[config.mk]
export PLATFORM = ihp-sg13g2
export DESIGN_NAME = micro_sequencer_flat
export DESIGN_NICKNAME = d
export VERILOG_FILES = /design/src/rtl/seq_pkg.sv /design/src/rtl/micro_sequencer_if.sv /design/src/rtl/seq_stack.sv /design/src/rtl/micro_sequencer.sv /design/src/flat_wrapper.sv
export SDC_FILE = /design/constraint.sdc
export NUM_CORES = 1
export LEC_CHECK = 0
export ABC_AREA = 1
export BUFFER_PORTS_ARGS = -buffer_cell sg13g2_buf_1
export CELL_PAD_IN_SITES_DETAIL_PLACEMENT = 1
export CELL_PAD_IN_SITES_GLOBAL_PLACEMENT = 1
export CORE_UTILIZATION = 45
export CTS_CLUSTER_DIAMETER = 120
export DETAILED_ROUTE_END_ITERATION = 6
export GPL_TIMING_DRIVEN = 0
export HOLD_SLACK_MARGIN = 0.05
export PLACE_DENSITY_LB_ADDON = 0.1
export SLEW_MARGIN = 10
export SYNTH_ARGS = -nofsm -noshare
export SYNTH_HDL_FRONTEND = slang
export SYNTH_SLANG_ARGS = --single-unit
[constraint.sdc]
create_clock -name clock -period 2.4 [get_ports clock]
set_input_delay 0.48 -clock clock [delete_from_list [all_inputs] [get_ports clock]]
set_output_delay 0.48 -clock clock [all_outputs]
set_load 0.01 [all_outputs]
[src/rtl/seq_pkg.sv]
// Shared opcode definitions for the microprogram sequencer.
package seq_pkg;

    localparam int SEQ_OP_W = 4;

    localparam logic [SEQ_OP_W-1:0] SEQ_CONT = 4'd0;
    localparam logic [SEQ_OP_W-1:0] SEQ_JMP  = 4'd1;
    localparam logic [SEQ_OP_W-1:0] SEQ_JSR  = 4'd2;
    localparam logic [SEQ_OP_W-1:0] SEQ_RTS  = 4'd3;
    localparam logic [SEQ_OP_W-1:0] SEQ_CASE = 4'd4;
    localparam logic [SEQ_OP_W-1:0] SEQ_LDCT = 4'd5;
    localparam logic [SEQ_OP_W-1:0] SEQ_RPCT = 4'd6;
    localparam logic [SEQ_OP_W-1:0] SEQ_PUSH = 4'd7;
    localparam logic [SEQ_OP_W-1:0] SEQ_RFCT = 4'd8;
    localparam logic [SEQ_OP_W-1:0] SEQ_JMAP = 4'd9;

endpackage

[src/rtl/micro_sequencer_if.sv]
// Pipeline-register / code-ROM side bundle of the microprogram sequencer.
interface micro_sequencer_if
    import seq_pkg::*;
#(
    parameter int ADDR_W = 11,
    parameter int COND_W = 8,
    parameter int CASE_W = 4
);
    localparam int SEL_W = (COND_W > 1) ? $clog2(COND_W) : 1;

    logic [SEQ_OP_W-1:0] op;
    logic [ADDR_W-1:0]   d_in;
    logic [ADDR_W-1:0]   map_in;
    logic [CASE_W-1:0]   case_in;
    logic [COND_W-1:0]   cond_in;
    logic [SEL_W-1:0]    cond_sel;
    logic                cond_pol;
    logic                stall;
    logic [ADDR_W-1:0]   uaddr;
    logic                cnt_zero;
    logic                stack_full;
    logic                stack_empty;
    logic                stack_err;

    // Pipeline side: drives the microinstruction fields, observes the address.
    modport master (
        output op, d_in, map_in, case_in, cond_in, cond_sel, cond_pol, stall,
        input  uaddr, cnt_zero, stack_full, stack_empty, stack_err
    );

    // Sequencer side.
    modport slave (
        input  op, d_in, map_in, case_in, cond_in, cond_sel, cond_pol, stall,
        output uaddr, cnt_zero, stack_full, stack_empty, stack_err
    );
endinterface

[src/rtl/seq_stack.sv]
// Return-address LIFO. Entry 0 is top of stack; a push when full shifts the
// oldest entry out so the newest STACK_DEPTH return addresses survive.
module seq_stack #(
    parameter int ADDR_W     = 11,
    parameter int DEPTH      = 4,
    parameter int RESET_ADDR = 0
) (
    input  logic              clock,
    input  logic              reset,
    input  logic              push,
    input  logic              pop,
    input  logic              peek,
    input  logic [ADDR_W-1:0] push_data,
    output logic [ADDR_W-1:0] tos,
    output logic              full,
    output logic              empty,
    output logic              overflow,
    output logic              underflow
);
    localparam int SP_W = $clog2(DEPTH + 1);

    logic [ADDR_W-1:0] mem_reg  [DEPTH];
    logic [ADDR_W-1:0] mem_next [DEPTH];
    logic [SP_W-1:0]   sp_reg;
    logic [SP_W-1:0]   sp_next;

    assign full      = (sp_reg == SP_W'(DEPTH));
    assign empty     = (sp_reg == '0);
    assign overflow  = push & full;
    assign underflow = (pop | peek) & empty;
    // Reading an empty stack yields the reset address so a stray return restarts.
    assign tos       = empty ? ADDR_W'(RESET_ADDR) : mem_reg[0];

    // Per-entry shift: push moves everything one deeper, pop moves one shallower.
    generate
        for (genvar gi = 0; gi < DEPTH; gi++) begin : g_entry
            if (gi == 0) begin : g_top
                if (DEPTH > 1) begin : g_deep
                    assign mem_next[gi] = push ? push_data : mem_reg[gi + 1];
                end else begin : g_single
                    assign mem_next[gi] = push_data;
                end
            end else if (gi == DEPTH - 1) begin : g_bottom
                assign mem_next[gi] = push ? mem_reg[gi - 1] : mem_reg[gi];
            end else begin : g_mid
                assign mem_next[gi] = push ? mem_reg[gi - 1] : mem_reg[gi + 1];
            end
        end
    endgenerate

    // Saturating stack pointer: stays at DEPTH on overflow and at 0 on underflow.
    always_comb begin
        sp_next = sp_reg;
        if (push && !full)
            sp_next = sp_reg + SP_W'(1);
        else if (pop && !empty)
            sp_next = sp_reg - SP_W'(1);
    end

    // Contents are don't-care after reset, so the storage carries no reset.
    always_ff @(posedge clock) begin
        if (push || pop)
            mem_reg <= mem_next;
    end

    // Stack pointer register.
    always_ff @(posedge clock or posedge reset) begin
        if (reset)
            sp_reg <= '0;
        else
            sp_reg <= sp_next;
    end
endmodule

[src/rtl/micro_sequencer.sv]
// Microprogram sequencer: next-address mux, condition select, loop counter,
// and the sticky stack error flag around the return-stack sub-block.
module micro_sequencer
    import seq_pkg::*;
#(
    parameter int ADDR_W      = 11,
    parameter int STACK_DEPTH = 4,
    parameter int CNT_W       = 8,
    parameter int COND_W      = 8,
    parameter int CASE_W      = 4,
    parameter int RESET_ADDR  = 0
) (
    input  logic              clock,
    input  logic              reset,
    micro_sequencer_if.slave  bus
);
    logic [ADDR_W-1:0] uaddr_reg, uaddr_next;
    logic [CNT_W-1:0]  cnt_reg, cnt_next;
    logic              err_reg;
    logic [ADDR_W-1:0] inc;
    logic [ADDR_W-1:0] tos;
    logic              pass;
    logic              cnt_zero;
    logic              push_req, pop_req, peek_req;
    logic              full, empty, overflow, underflow;

    assign pass     = bus.cond_in[bus.cond_sel] ^ bus.cond_pol;
    assign inc      = uaddr_reg + ADDR_W'(1);
    assign cnt_zero = (cnt_reg == '0);

    // Opcode decode into next address, counter update and stack requests.
    always_comb begin
        uaddr_next = inc;
        cnt_next   = cnt_reg;
        push_req   = 1'b0;
        pop_req    = 1'b0;
        peek_req   = 1'b0;
        case (bus.op)
            SEQ_JMP:  if (pass) uaddr_next = bus.d_in;
            SEQ_JSR:  if (pass) begin
                          push_req   = 1'b1;
                          uaddr_next = bus.d_in;
                      end
            SEQ_RTS:  if (pass) begin
                          pop_req    = 1'b1;
                          uaddr_next = tos;
                      end
            SEQ_CASE: uaddr_next = bus.d_in | ADDR_W'(bus.case_in);
            SEQ_LDCT: cnt_next = bus.d_in[CNT_W-1:0];
            SEQ_RPCT: if (!cnt_zero) begin
                          cnt_next   = cnt_reg - CNT_W'(1);
                          uaddr_next = bus.d_in;
                      end
            SEQ_PUSH: push_req = 1'b1;
            SEQ_RFCT: if (!cnt_zero) begin
                          cnt_next   = cnt_reg - CNT_W'(1);
                          peek_req   = 1'b1;
                          uaddr_next = tos;
                      end else begin
                          pop_req    = 1'b1;
                      end
            SEQ_JMAP: uaddr_next = bus.map_in;
            default:  ;
        endcase
    end

    seq_stack #(
        .ADDR_W     (ADDR_W),
        .DEPTH      (STACK_DEPTH),
        .RESET_ADDR (RESET_ADDR)
    ) u_stack (
        .clock     (clock),
        .reset     (reset),
        .push      (push_req & ~bus.stall),
        .pop       (pop_req & ~bus.stall),
        .peek      (peek_req & ~bus.stall),
        .push_data (inc),
        .tos       (tos),
        .full      (full),
        .empty     (empty),
        .overflow  (overflow),
        .underflow (underflow)
    );

    // Address, counter and sticky error advance only when not stalled.
    always_ff @(posedge clock or posedge reset) begin
        if (reset) begin
            uaddr_reg <= ADDR_W'(RESET_ADDR);
            cnt_reg   <= '0;
            err_reg   <= 1'b0;
        end else if (!bus.stall) begin
            uaddr_reg <= uaddr_next;
            cnt_reg   <= cnt_next;
            err_reg   <= err_reg | overflow | underflow;
        end
    end

    assign bus.uaddr       = uaddr_reg;
    assign bus.cnt_zero    = cnt_zero;
    assign bus.stack_full  = full;
    assign bus.stack_empty = empty;
    assign bus.stack_err   = err_reg;
endmodule

[src/flat_wrapper.sv]
// flat-port wrapper written by rule: the top's interface ports become plain ports
module micro_sequencer_flat import seq_pkg::*;
#(
    parameter int ADDR_W      = 11,
    parameter int STACK_DEPTH = 4,
    parameter int CNT_W       = 8,
    parameter int COND_W      = 8,
    parameter int CASE_W      = 4,
    parameter int RESET_ADDR  = 0
)
  (clock, reset, bus_op, bus_d_in, bus_map_in, bus_case_in, bus_cond_in, bus_cond_sel, bus_cond_pol, bus_stall, bus_uaddr, bus_cnt_zero, bus_stack_full, bus_stack_empty, bus_stack_err);
  micro_sequencer_if #(.ADDR_W(ADDR_W), .COND_W(COND_W), .CASE_W(CASE_W)) bus_i ();
  input  logic clock;
  input  logic reset;
  input wire logic [$bits(bus_i.op)-1:0] bus_op;
  input wire logic [$bits(bus_i.d_in)-1:0] bus_d_in;
  input wire logic [$bits(bus_i.map_in)-1:0] bus_map_in;
  input wire logic [$bits(bus_i.case_in)-1:0] bus_case_in;
  input wire logic [$bits(bus_i.cond_in)-1:0] bus_cond_in;
  input wire logic [$bits(bus_i.cond_sel)-1:0] bus_cond_sel;
  input wire logic [$bits(bus_i.cond_pol)-1:0] bus_cond_pol;
  input wire logic [$bits(bus_i.stall)-1:0] bus_stall;
  output wire logic [$bits(bus_i.uaddr)-1:0] bus_uaddr;
  output wire logic [$bits(bus_i.cnt_zero)-1:0] bus_cnt_zero;
  output wire logic [$bits(bus_i.stack_full)-1:0] bus_stack_full;
  output wire logic [$bits(bus_i.stack_empty)-1:0] bus_stack_empty;
  output wire logic [$bits(bus_i.stack_err)-1:0] bus_stack_err;
  assign bus_i.op = bus_op;
  assign bus_i.d_in = bus_d_in;
  assign bus_i.map_in = bus_map_in;
  assign bus_i.case_in = bus_case_in;
  assign bus_i.cond_in = bus_cond_in;
  assign bus_i.cond_sel = bus_cond_sel;
  assign bus_i.cond_pol = bus_cond_pol;
  assign bus_i.stall = bus_stall;
  assign bus_uaddr = bus_i.uaddr;
  assign bus_cnt_zero = bus_i.cnt_zero;
  assign bus_stack_full = bus_i.stack_full;
  assign bus_stack_empty = bus_i.stack_empty;
  assign bus_stack_err = bus_i.stack_err;
  micro_sequencer #(.ADDR_W(ADDR_W), .STACK_DEPTH(STACK_DEPTH), .CNT_W(CNT_W), .COND_W(COND_W), .CASE_W(CASE_W), .RESET_ADDR(RESET_ADDR)) u_core (.clock(clock), .reset(reset), .bus(bus_i));
endmodule
==> impl_metrics.toml, run 1 <==
[run]
cap_violations = 0

[detailed_routing]
wl_metal2_um = 9476
postRouteAntennaNets = 0
wl_metal4_um = 365
drt-pass1-iter-count = 4
post_drt_wl_per_cell_um = 24.69
routed_wl_um = 16340
top_layer_used = "Metal4"
wl_metal3_um = 6502
via_per_inst = 5.500
drc = 0
route.vias.total = 3641
drt_iter0_drc = 189

[power_and_ir_drop]
p_int_w = 0.002883
p_comb_share_pct = 19.7
swShare_pct = 24.91
ir_worst_vdd_mv = 6.010
power_density_mw_per_mm2 = 453.1
p_switching_w = 0.0009566
clockPowerShare_pct = 22.4
p_leak_nw = 383.8
pwr-share-seq_pct = 58.0
total_power_w = 0.003840

[yosys]
synth-seq-cells = 67
synth_xor_xnor_area_share_pct = 2.661
ys.flop_type = "dfrbpq_1"
ys_seq_area_share_pct = 46.29
synthCells = 505
yosysUniqueCellTypes = 29
muxShareOfSynthArea_pct = 0.2559
synth_comb_area_leader = "simple AND/OR/NAND/NOR gates"
syn_avg_cell_area_sq_um = 14.04
yosysWarnings = 1
synth_simple_gate_area_share_pct = 27.92
synth_area_sq_mm = 0.007091
synth_compound_area_share_pct = 13.17

[finish]
final_cell_mix = "106 x nand2_1, 91 x buf_1, 77 x inv_1"
nNetsFinal = 696
regArea_sq_mm = 0.003282
finalNonFillerCells = 662
diodes = 0
final_common_cell = "nand2_1"
drive_gt1_share_pct = 9.063
multi_input_area_sq_mm = 0.003121
fillerInstances = 1116
largest_register_ff_count = 44
syn_to_final_growth_pct = 19.52

[setup_path]
r2r_setup_slack_ns = 0.33
cp.arrival_ns = 2.28
crit_fanout = 8
r2r-end = "u_core.u_stack.mem_reg[37]$_DFFE_PP_"
crit_path_end_kind = "flop"
r2r-start = "u_core.cnt_reg[0]$_DFFE_PP0P_"
startpoint_type = "input pin"
ff2ff_path_depth = 16
path_class = "in2reg"
cp.required_ns = 2.59

[sta]
rsz0062_at_grt = "false"
final-max-slew-violation-count = 0
relSlewSlack_pct = 89.19
timing.hold.ws_ns = 0.2769
max_slew.worst_pin.slew_ns = 0.2711
setup_viol = 0
hold_viol_final = 0
finalClockSkew_ns = 0.004744
fin_crit_ns = 2.098
fmax_ghz = 0.4766
drv_fanout = 1
period_share_pct = 87.42

[global_route]
grt_pass1_vias = 3918
antenna_found_initial = 0
grt.overflow.total = 0
grt_pass1_wl_um = 26530
track_usage_pct = 9.099
grt_max_degree = 17

[cts]
cts.sinks = 67
clock_path_buffers = 2
clk_pin_slew_ns = 0.03
hold_buffers = 0
cts_setup_buffers = 0
cts_tree = "done"
htree_levels = 4
cts.repair.resized = 0
cts_inserted_buffers = 17
clockRootBuffer = "buf_4"
clk_latency_ns = 0.33

[worst_hold_path]
hold_path_class = "reg2reg"
hp-start = "u_core.bus.stack_err$_DFFE_PP0N_"
worstHoldPathCells = 2
hold_end = "u_core.bus.stack_err$_DFFE_PP0N_"

[placement]
placed_cells = 632
finalWeightedCongestion = 0.4867
dp_hpwl_um = 13420
portBuffers = 58

[floorplanning]
die_area_sq_mm = 0.02577
start_util_pct = 46.97
fp.dieH_um = 160.5
core_area_sq_mm = 0.01510
taps = 0
io_pins = 60
die_w_um = 160.5
rows = 32

[status]
violations = "fanout limit"
outcome = "complete, but fails checks"
## cells in the mapped netlist, types with 2 or more instances
master	instances	share of area [%]
buf_1	7	0.72
inv_1	64	4.9
a22oi_1	17	2.6
buf_8	6	2.0
nor2_2	11	1.7
nand3_1	42	5.4
buf_4	2	0.41
a221oi_1	10	2.0
buf_2	7	0.90
nor2_1	27	2.8
nand4_1	2	0.31
nor2b_1	18	2.3
o21ai_1	34	4.4
inv_4	3	0.46
nand2b_1	19	2.4
nor3_1	2	0.26
inv_2	2	0.20
a21oi_1	31	4.0
dfrbpq_1	67	46
xnor2_1	12	2.5
nand2_1	106	11
nand2_2	9	1.4
## metrics by stage
stage | TNS [ns] | worst slack (ns) | area (sq um) | util (%)
floorplan | 0 | 0.7700 | 7403 | -
global placement | 0 | 0.4451 | 7824 | 51.83
detailed placement | -0.3084 | -0.06369 | 8012 | 53.08
CTS | 0 | 0.2682 | 8475 | 56.14
global route | 0 | 0.09274 | 8475 | 56.14
finish | 0 | 0.3019 | 8475 | 56.14
## cells by family (layout without fill, tap and decap cells)
kind of cell | after synthesis | after routing
mux | 1 | 1
simple gates | 239 | 239
other cells | 1 | 44
buf+inv | 91 | 205
flops | 67 | 67
compound gates | 93 | 93
xor+xnor | 13 | 13
## per-layer routing
layer	up-vias	GRT usage (%)
Metal5	-	0
Metal4	0	0
Metal3	59	13.16
Metal2	1638	24.60
Metal1	1944	-
## worst max-delay path by stage
stage          depth (start not counted)            start                                    to  slack (ns)
6_report                              16  bus_cond_sel[0]  u_core.u_stack.mem_reg[37]$_DFFE_PP_        0.30
5_1_grt                               16  bus_cond_sel[0]  u_core.u_stack.mem_reg[37]$_DFFE_PP_        0.09
4_1_cts                               16  bus_cond_sel[0]  u_core.u_stack.mem_reg[36]$_DFFE_PP_        0.27
3_5_place_dp                          16  bus_cond_sel[0]  u_core.u_stack.mem_reg[36]$_DFFE_PP_       -0.06
3_3_place_gp                          14  bus_cond_sel[0]  u_core.u_stack.mem_reg[35]$_DFFE_PP_        0.45
2_1_floorplan                         13   bus_cond_in[3]  u_core.u_stack.mem_reg[33]$_DFFE_PP_        0.77
## power groups by stage
| stage | registers [W] | clock network [W] | logic (W) |
|---|---|---|---|
| floorplan | 0.00219 | 0 | 0.000532 |
| global placement | 0.00223 | 0 | 0.000693 |
| detailed placement | 0.00224 | 0 | 0.000750 |
| CTS | 0.00223 | 0.000874 | 0.000760 |
| global route | 0.00226 | 0.000924 | 0.000864 |
| finish | 0.00223 | 0.000859 | 0.000755 |
## area by class of cell
class	instances	area share [%]
buffer	22	3.361
clock buffer	17	4.624
clock inverter	13	0.8349
inverter	69	4.667
multi-input combinational	346	36.82
sequential	67	38.73
tie	44	3.768
timing repair buffer	84	7.193
## worst max-delay path, stage by stage
cell      delay [ns]
buf_1           0.14
nand2b_1        0.10
nand2_2         0.05
nand3_1         0.11
nand2_2         0.07
xnor2_1         0.13
nand3_1         0.22
nand2_2         0.07
nand2_2         0.06
buf_8           0.08
buf_1           0.17
nand2_2         0.12
buf_8           0.10
buf_1           0.21
nor2_2          0.06
a221oi_1        0.10
Note: power is estimated with default switching activity, not from simulation.
==> inputs of run 2 (changes only) <==
--- a/config.mk
+++ b/config.mk
@@ -14,7 +14,7 @@
 export DETAILED_ROUTE_END_ITERATION = 6
 export GPL_TIMING_DRIVEN = 0
 export HOLD_SLACK_MARGIN = 0.05
-export PLACE_DENSITY_LB_ADDON = 0.1
+export PLACE_DENSITY = 0.9
 export SLEW_MARGIN = 10
 export SYNTH_ARGS = -nofsm -noshare
 export SYNTH_HDL_FRONTEND = slang
==> run 2 against run 1 <==
The run still ends with fanout limit unresolved. Critical endpoint is now u_core.u_stack.mem_reg[36]$_DFFE_PP_. First-iteration DRC count down 13%. Highest routed layer unchanged. Maximum frequency shrank 0.65%. Count of clock-buffer cells in the layout stayed put. Utilization unchanged. Via count grew 0.41%. Worst setup slack got worse by 0.014 ns. Clock skew increased by 0.00095 ns. Sequential power is essentially flat. Non-clock buffer count unchanged. Worst hold slack improved by 0.0031 ns.
==> impl_metrics.toml, run 2 (synthesis results as in run 1) <==
[cts]
hold_buffers = 0
clockRootBuffer = "buf_4"
cts_tree = "done"
clk_pin_slew_ns = 0.04
clock_path_buffers = 2
htree_levels = 4
cts_setup_buffers = 0
clk_latency_ns = 0.33
cts.sinks = 67
cts.repair.resized = 0
cts_inserted_buffers = 17

[global_route]
grt.overflow.total = 0
track_usage_pct = 9.018
grt_pass1_wl_um = 26810
grt_max_degree = 17
antenna_found_initial = 0
grt_pass1_vias = 3975

[setup_path]
path_cells = "buf_1, nand2b_1, nand2_2, nand3_1, nand2_2, xnor2_1, nand3_1, nand2_2, nand2_2, buf_8, buf_1, nand2_2, buf_8, buf_1, nor2_2, a221oi_1"
worstSetupStartpoint = "bus_cond_sel[0]"
startpoint_type = "input pin"
cp_top_family = "simple AND/OR/NAND/NOR gates"
crit_fanout = 8
cp.required_ns = 2.58
path_class = "in2reg"
r2r_setup_slack_ns = 0.34
cpMostUsedCell = "nand2_2"
worst-path-stages = 16
ff2ff_path_depth = 16
cpPeakStageDelay_ns = 0.22
r2r-start = "u_core.cnt_reg[0]$_DFFE_PP0P_"
crit_slowest_cell = "nand3_1"
r2r-end = "u_core.u_stack.mem_reg[36]$_DFFE_PP_"
cp-endpoint = "u_core.u_stack.mem_reg[36]$_DFFE_PP_"
crit_buf_inv = 5
cp.arrival_ns = 2.29
crit_path_end_kind = "flop"

[placement]
placed_cells = 632
dp_hpwl_um = 13420
portBuffers = 58
finalWeightedCongestion = 0.4594

[floorplanning]
die_area_sq_mm = 0.02577
die_w_um = 160.5
start_util_pct = 46.97
fp.dieH_um = 160.5
taps = 0
core_area_sq_mm = 0.01510
rows = 32
io_pins = 60

[detailed_routing]
drt_iter0_drc = 165
routed_wl_um = 16280
via_per_inst = 5.523
route.vias.total = 3656
wl_metal2_um = 9669
wl_metal3_um = 6350
wl_metal4_um = 263
drc = 0
post_drt_wl_per_cell_um = 24.60
drt-pass1-iter-count = 4
postRouteAntennaNets = 0

[sta]
fmax_ghz = 0.4735
fin_crit_ns = 2.112
period_share_pct = 87.99
finalClockSkew_ns = 0.005696
relSlewSlack_pct = 89.06
max_slew.worst_pin.slew_ns = 0.2743
setup_viol = 0
timing.hold.ws_ns = 0.2800
fin_tns_setup_ns = 0
final-max-slew-violation-count = 0
drv_fanout = 1
rsz0062_at_grt = "false"
hold_viol_final = 0

[run]
cap_violations = 0

[finish]
utilization_pct = 56.14
diodes = 0
drive_gt1_share_pct = 9.063
regArea_sq_mm = 0.003282
final_cell_mix = "106 x nand2_1, 91 x buf_1, 77 x inv_1"
largest_register_ff_count = 44
final_common_cell = "nand2_1"
fillerInstances = 1117
multi_input_area_sq_mm = 0.003121
nNetsFinal = 696
finalNonFillerCells = 662
syn_to_final_growth_pct = 19.52

[power_and_ir_drop]
power_density_mw_per_mm2 = 454.1
p_leak_nw = 380.6
total_power_w = 0.003848
ir_worst_vdd_mv = 4.930

[status]
outcome = "complete, but fails checks"
violations = "fanout limit"

[worst_hold_path]
hold_path_class = "reg2reg"
==> run 2: cell counts in the layout (fill, tap and decap cells not counted) <==
Identical to the previous run, type by type.
==> run 2: power by group <==
part | internal (W) | switching, W | total (W)
sequential | 0.00205 | 0.000177 | 0.00223
combinational | 0.000316 | 0.000446 | 0.000762
clock | 0.000518 | 0.000342 | 0.000861
==> run 2: final cells by class <==
class	instances	area share, %
plain buffers	22	3.361
repair buffers	84	7.193
multi-input cells	346	36.82
flip-flops and latches	67	38.73
clock inverters	13	0.8349
tie cells	44	3.768
clock buffers	17	4.624
inverters	69	4.667
==> run 2: worst min-delay path by stage <==
stage	start	endpoint	slack (ns)	depth (start not counted)
detailed placement	u_core.bus.stack_err$_DFFE_PP0N_	u_core.bus.stack_err$_DFFE_PP0N_	0.27	2
floorplan	u_core.u_stack.mem_reg[0]$_DFFE_PP_	u_core.u_stack.mem_reg[0]$_DFFE_PP_	0.27	2
global route	u_core.bus.stack_err$_DFFE_PP0N_	u_core.bus.stack_err$_DFFE_PP0N_	0.31	2
global placement	u_core.bus.stack_err$_DFFE_PP0N_	u_core.bus.stack_err$_DFFE_PP0N_	0.27	2
CTS	u_core.bus.stack_err$_DFFE_PP0N_	u_core.bus.stack_err$_DFFE_PP0N_	0.28	2
finish	u_core.bus.stack_err$_DFFE_PP0N_	u_core.bus.stack_err$_DFFE_PP0N_	0.28	2
==> run 2: per-layer routing <==
layer	part of all wire, %	track usage (%)
Metal2	59	24.35
Metal4	1.6	0.1406
Metal3	39	12.95
Metal5	0	0
==> run 2: through the flow <==
step           worst slack, ns  area (sq um)
2_1_floorplan           0.7700          7403
3_3_place_gp            0.4540          7824
3_5_place_dp          -0.04533          8012
4_1_cts                 0.2843          8475
5_1_grt                0.08153          8475
6_report                0.2882          8475
==> run 2: tightest hold or removal path: stages (launching register included) <==
cell and delay (ns):
dfrbpq_1 0.17, inv_1 0.03, o21ai_1 0.04
==> inputs of run 3 (changes only) <==
--- a/config.mk
+++ b/config.mk
@@ -5,7 +5,6 @@
 export SDC_FILE = /design/constraint.sdc
 export NUM_CORES = 1
 export LEC_CHECK = 0
-export ABC_AREA = 1
 export BUFFER_PORTS_ARGS = -buffer_cell sg13g2_buf_1
 export CELL_PAD_IN_SITES_DETAIL_PLACEMENT = 1
 export CELL_PAD_IN_SITES_GLOBAL_PLACEMENT = 1
@@ -14,7 +13,7 @@
 export DETAILED_ROUTE_END_ITERATION = 6
 export GPL_TIMING_DRIVEN = 0
 export HOLD_SLACK_MARGIN = 0.05
-export PLACE_DENSITY = 0.9
+export PLACE_DENSITY = 0.88
 export SLEW_MARGIN = 10
 export SYNTH_ARGS = -nofsm -noshare
 export SYNTH_HDL_FRONTEND = slang
==> run 3 against run 2 <==
The run still ends with fanout limit unresolved. Worst hold slack better by 0.022 ns. Clock power about the same. Register-to-register slack better by 0.16 ns. Critical path depth down 6. Combinational power up 6.8%. Non-clock buffer count up 10. Area after synthesis up 2.9%. Worst setup slack better by 0.069 ns. Final cell count down 8.5%. Critical path type unchanged. Largest power group unchanged.
==> impl_metrics.toml, run 3 <==
[cts]
cts_inserted_buffers = 17
cts.sinks = 67
clk_latency_ns = 0.33
clock_path_buffers = 2
hold_buffers = 0
cts_setup_buffers = 0
htree_levels = 4
clockRootBuffer = "buf_4"
cts_tree = "done"
clk_pin_slew_ns = 0.03
cts.repair.resized = 0

[setup_path]
crit_slowest_cell = "mux4_1"
r2r_setup_slack_ns = 0.50
cpPeakStageDelay_ns = 0.27
ff2ff_path_depth = 9
crit_fanout = 8
path_cells = "buf_1, mux2_1, mux4_1, mux2_1, a21oi_1, buf_2, buf_1, buf_2, buf_1, mux2_1"
r2r-end = "u_core.u_stack.mem_reg[27]$_DFFE_PP_"
r2r-start = "u_core.cnt_reg[0]$_DFFE_PP0P_"
startpoint_type = "input pin"
crit_path_end_kind = "flop"
cp.required_ns = 2.61
cp.arrival_ns = 2.25
path_class = "in2reg"

[worst_hold_path]
worstHoldPathCells = 2
hold_end = "u_core.bus.stack_err$_DFFE_PP0N_"
hold_path_class = "reg2reg"
hp-start = "u_core.bus.stack_err$_DFFE_PP0N_"

[floorplanning]
rows = 33
io_pins = 60
die_w_um = 162.3
taps = 0
fp.dieH_um = 162.3
start_util_pct = 46.15
core_area_sq_mm = 0.01581
die_area_sq_mm = 0.02635

[global_route]
grt_pass1_vias = 4005
antenna_found_initial = 0
track_usage_pct = 9.846
grt.overflow.total = 0
grt_max_degree = 17
grt_pass1_wl_um = 28810

[detailed_routing]
via_per_inst = 6.238
wl_metal2_um = 9558
postRouteAntennaNets = 0
drt-pass1-iter-count = 4
routed_wl_um = 18440
drt_iter0_drc = 245
route.vias.total = 3780
post_drt_wl_per_cell_um = 30.42
drc = 0
wl_metal4_um = 1007
wl_metal3_um = 7758

[finish]
syn_to_final_growth_pct = 18.68
fillerInstances = 1128
multi_input_area_sq_mm = 0.003393
utilization_pct = 54.78
largest_register_ff_count = 44
nNetsFinal = 640
final_common_cell = "buf_1"
final_cell_mix = "91 x buf_1, 67 x dfrbpq_1, 56 x inv_1"
diodes = 0
drive_gt1_share_pct = 7.756
regArea_sq_mm = 0.003282

[status]
outcome = "complete, but fails checks"
violations = "fanout limit"

[sta]
final-max-slew-violation-count = 0
fin_crit_ns = 2.043
setup_viol = 0
fin_tns_setup_ns = 0
rsz0062_at_grt = "false"
finalClockSkew_ns = 0.004427
period_share_pct = 85.11
fmax_ghz = 0.4896
hold_viol_final = 0
drv_fanout = 1
max_slew.worst_pin.slew_ns = 0.5029
relSlewSlack_pct = 79.94

[yosys]
yosysUniqueCellTypes = 32
synth_area_sq_mm = 0.007296
synth-seq-cells = 67
yosys-top-cells-count = "67 x dfrbpq_1, 43 x a22oi_1, 43 x inv_1"
yosysWarnings = 1
synthCells = 452
yosysMostFrequentCell = "dfrbpq_1"
ys_seq_area_share_pct = 45.00
synth_top_area_cell = "dfrbpq_1"
ys.flop_type = "dfrbpq_1"
synth_top_area_share_pct = 45.00
syn_avg_cell_area_sq_um = 16.14
yosys-top-cells-area = "dfrbpq_1 45%, mux2_1 8.7%, a22oi_1 6.4%"

[placement]
portBuffers = 55
finalWeightedCongestion = 0.4778
dp_hpwl_um = 14540

[power_and_ir_drop]
p_leak_nw = 425.7
ir_worst_vdd_mv = 6.888
power_density_mw_per_mm2 = 464.6

[run]
cap_violations = 0
[run 3: per-stage QoR]
step | setup WS, ns | power, W | hold WS [ns] | instance area, sq um | cells
after floorplan | 0.7332 | 0.002861 | 0.2713 | 7608 | 495
after global placement | 0.4164 | 0.003070 | 0.2736 | 8007 | 550
after detailed placement | 0.01297 | 0.003157 | 0.2972 | 8196 | 576
after CTS | 0.3612 | 0.004034 | 0.3149 | 8658 | 606
after global routing | 0.2311 | 0.004230 | 0.3305 | 8658 | 606
final | 0.3574 | 0.004022 | 0.3016 | 8658 | 606
[run 3: cells by family after synthesis]
group                  synth area share, %
multiplexers                         9.229
AND/OR/NAND/NOR                      15.52
XOR/XNOR                             2.388
other                              0.09950
flip-flops                           45.00
AO/OA/AOI/OAI                        19.36
buffers and inverters                8.408
[run 3: power by group]
part | switching (W) | total (W) | internal (W)
Combinational | 0.000435 | 0.000814 | 0.000379
Clock | 0.000344 | 0.000862 | 0.000518
Sequential | 0.000234 | 0.00235 | 0.00211
Total | 0.00101 | 0.00402 | 0.00301
[run 3: layer usage]
metal / share of wire [%] / track usage, % / up-vias
Metal3: 42 / 14.48 / 130
Metal1: - / - / 1918
Metal5: 0.60 / 0 / -
Metal2: 52 / 26.28 / 1728
Metal4: 5.5 / 0 / 4
[run 3: cell type report]
type	instances	share of cell area, %
multi-input combinational	306	39.19
buffer	35	4.380
timing repair buffer	81	6.790
inverter	43	2.703
clock buffer	17	4.526
clock inverter	13	0.8173
sequential	67	37.91
tie	44	3.688
[run 3: worst max-delay path, delay by kind of cell]
kind | cells | cell delay (ns)
mux | 4 | 0.85
buf+inv | 5 | 0.83
compound gates | 1 | 0.08
[run 3: worst max path at each step]
stage                                from                                    to  cells past startpoint
final                     bus_cond_sel[0]   u_core.u_stack.mem_reg[8]$_DFFE_PP_                     10
after global routing      bus_cond_sel[0]   u_core.u_stack.mem_reg[1]$_DFFE_PP_                     10
after CTS                 bus_cond_sel[0]   u_core.u_stack.mem_reg[8]$_DFFE_PP_                     10
after detailed placement  bus_cond_sel[0]   u_core.u_stack.mem_reg[8]$_DFFE_PP_                     10
after global placement    bus_cond_sel[0]      u_core.bus.uaddr[10]$_DFFE_PP0N_                      8
after floorplan           bus_cond_sel[0]  u_core.u_stack.mem_reg[15]$_DFFE_PP_                      7
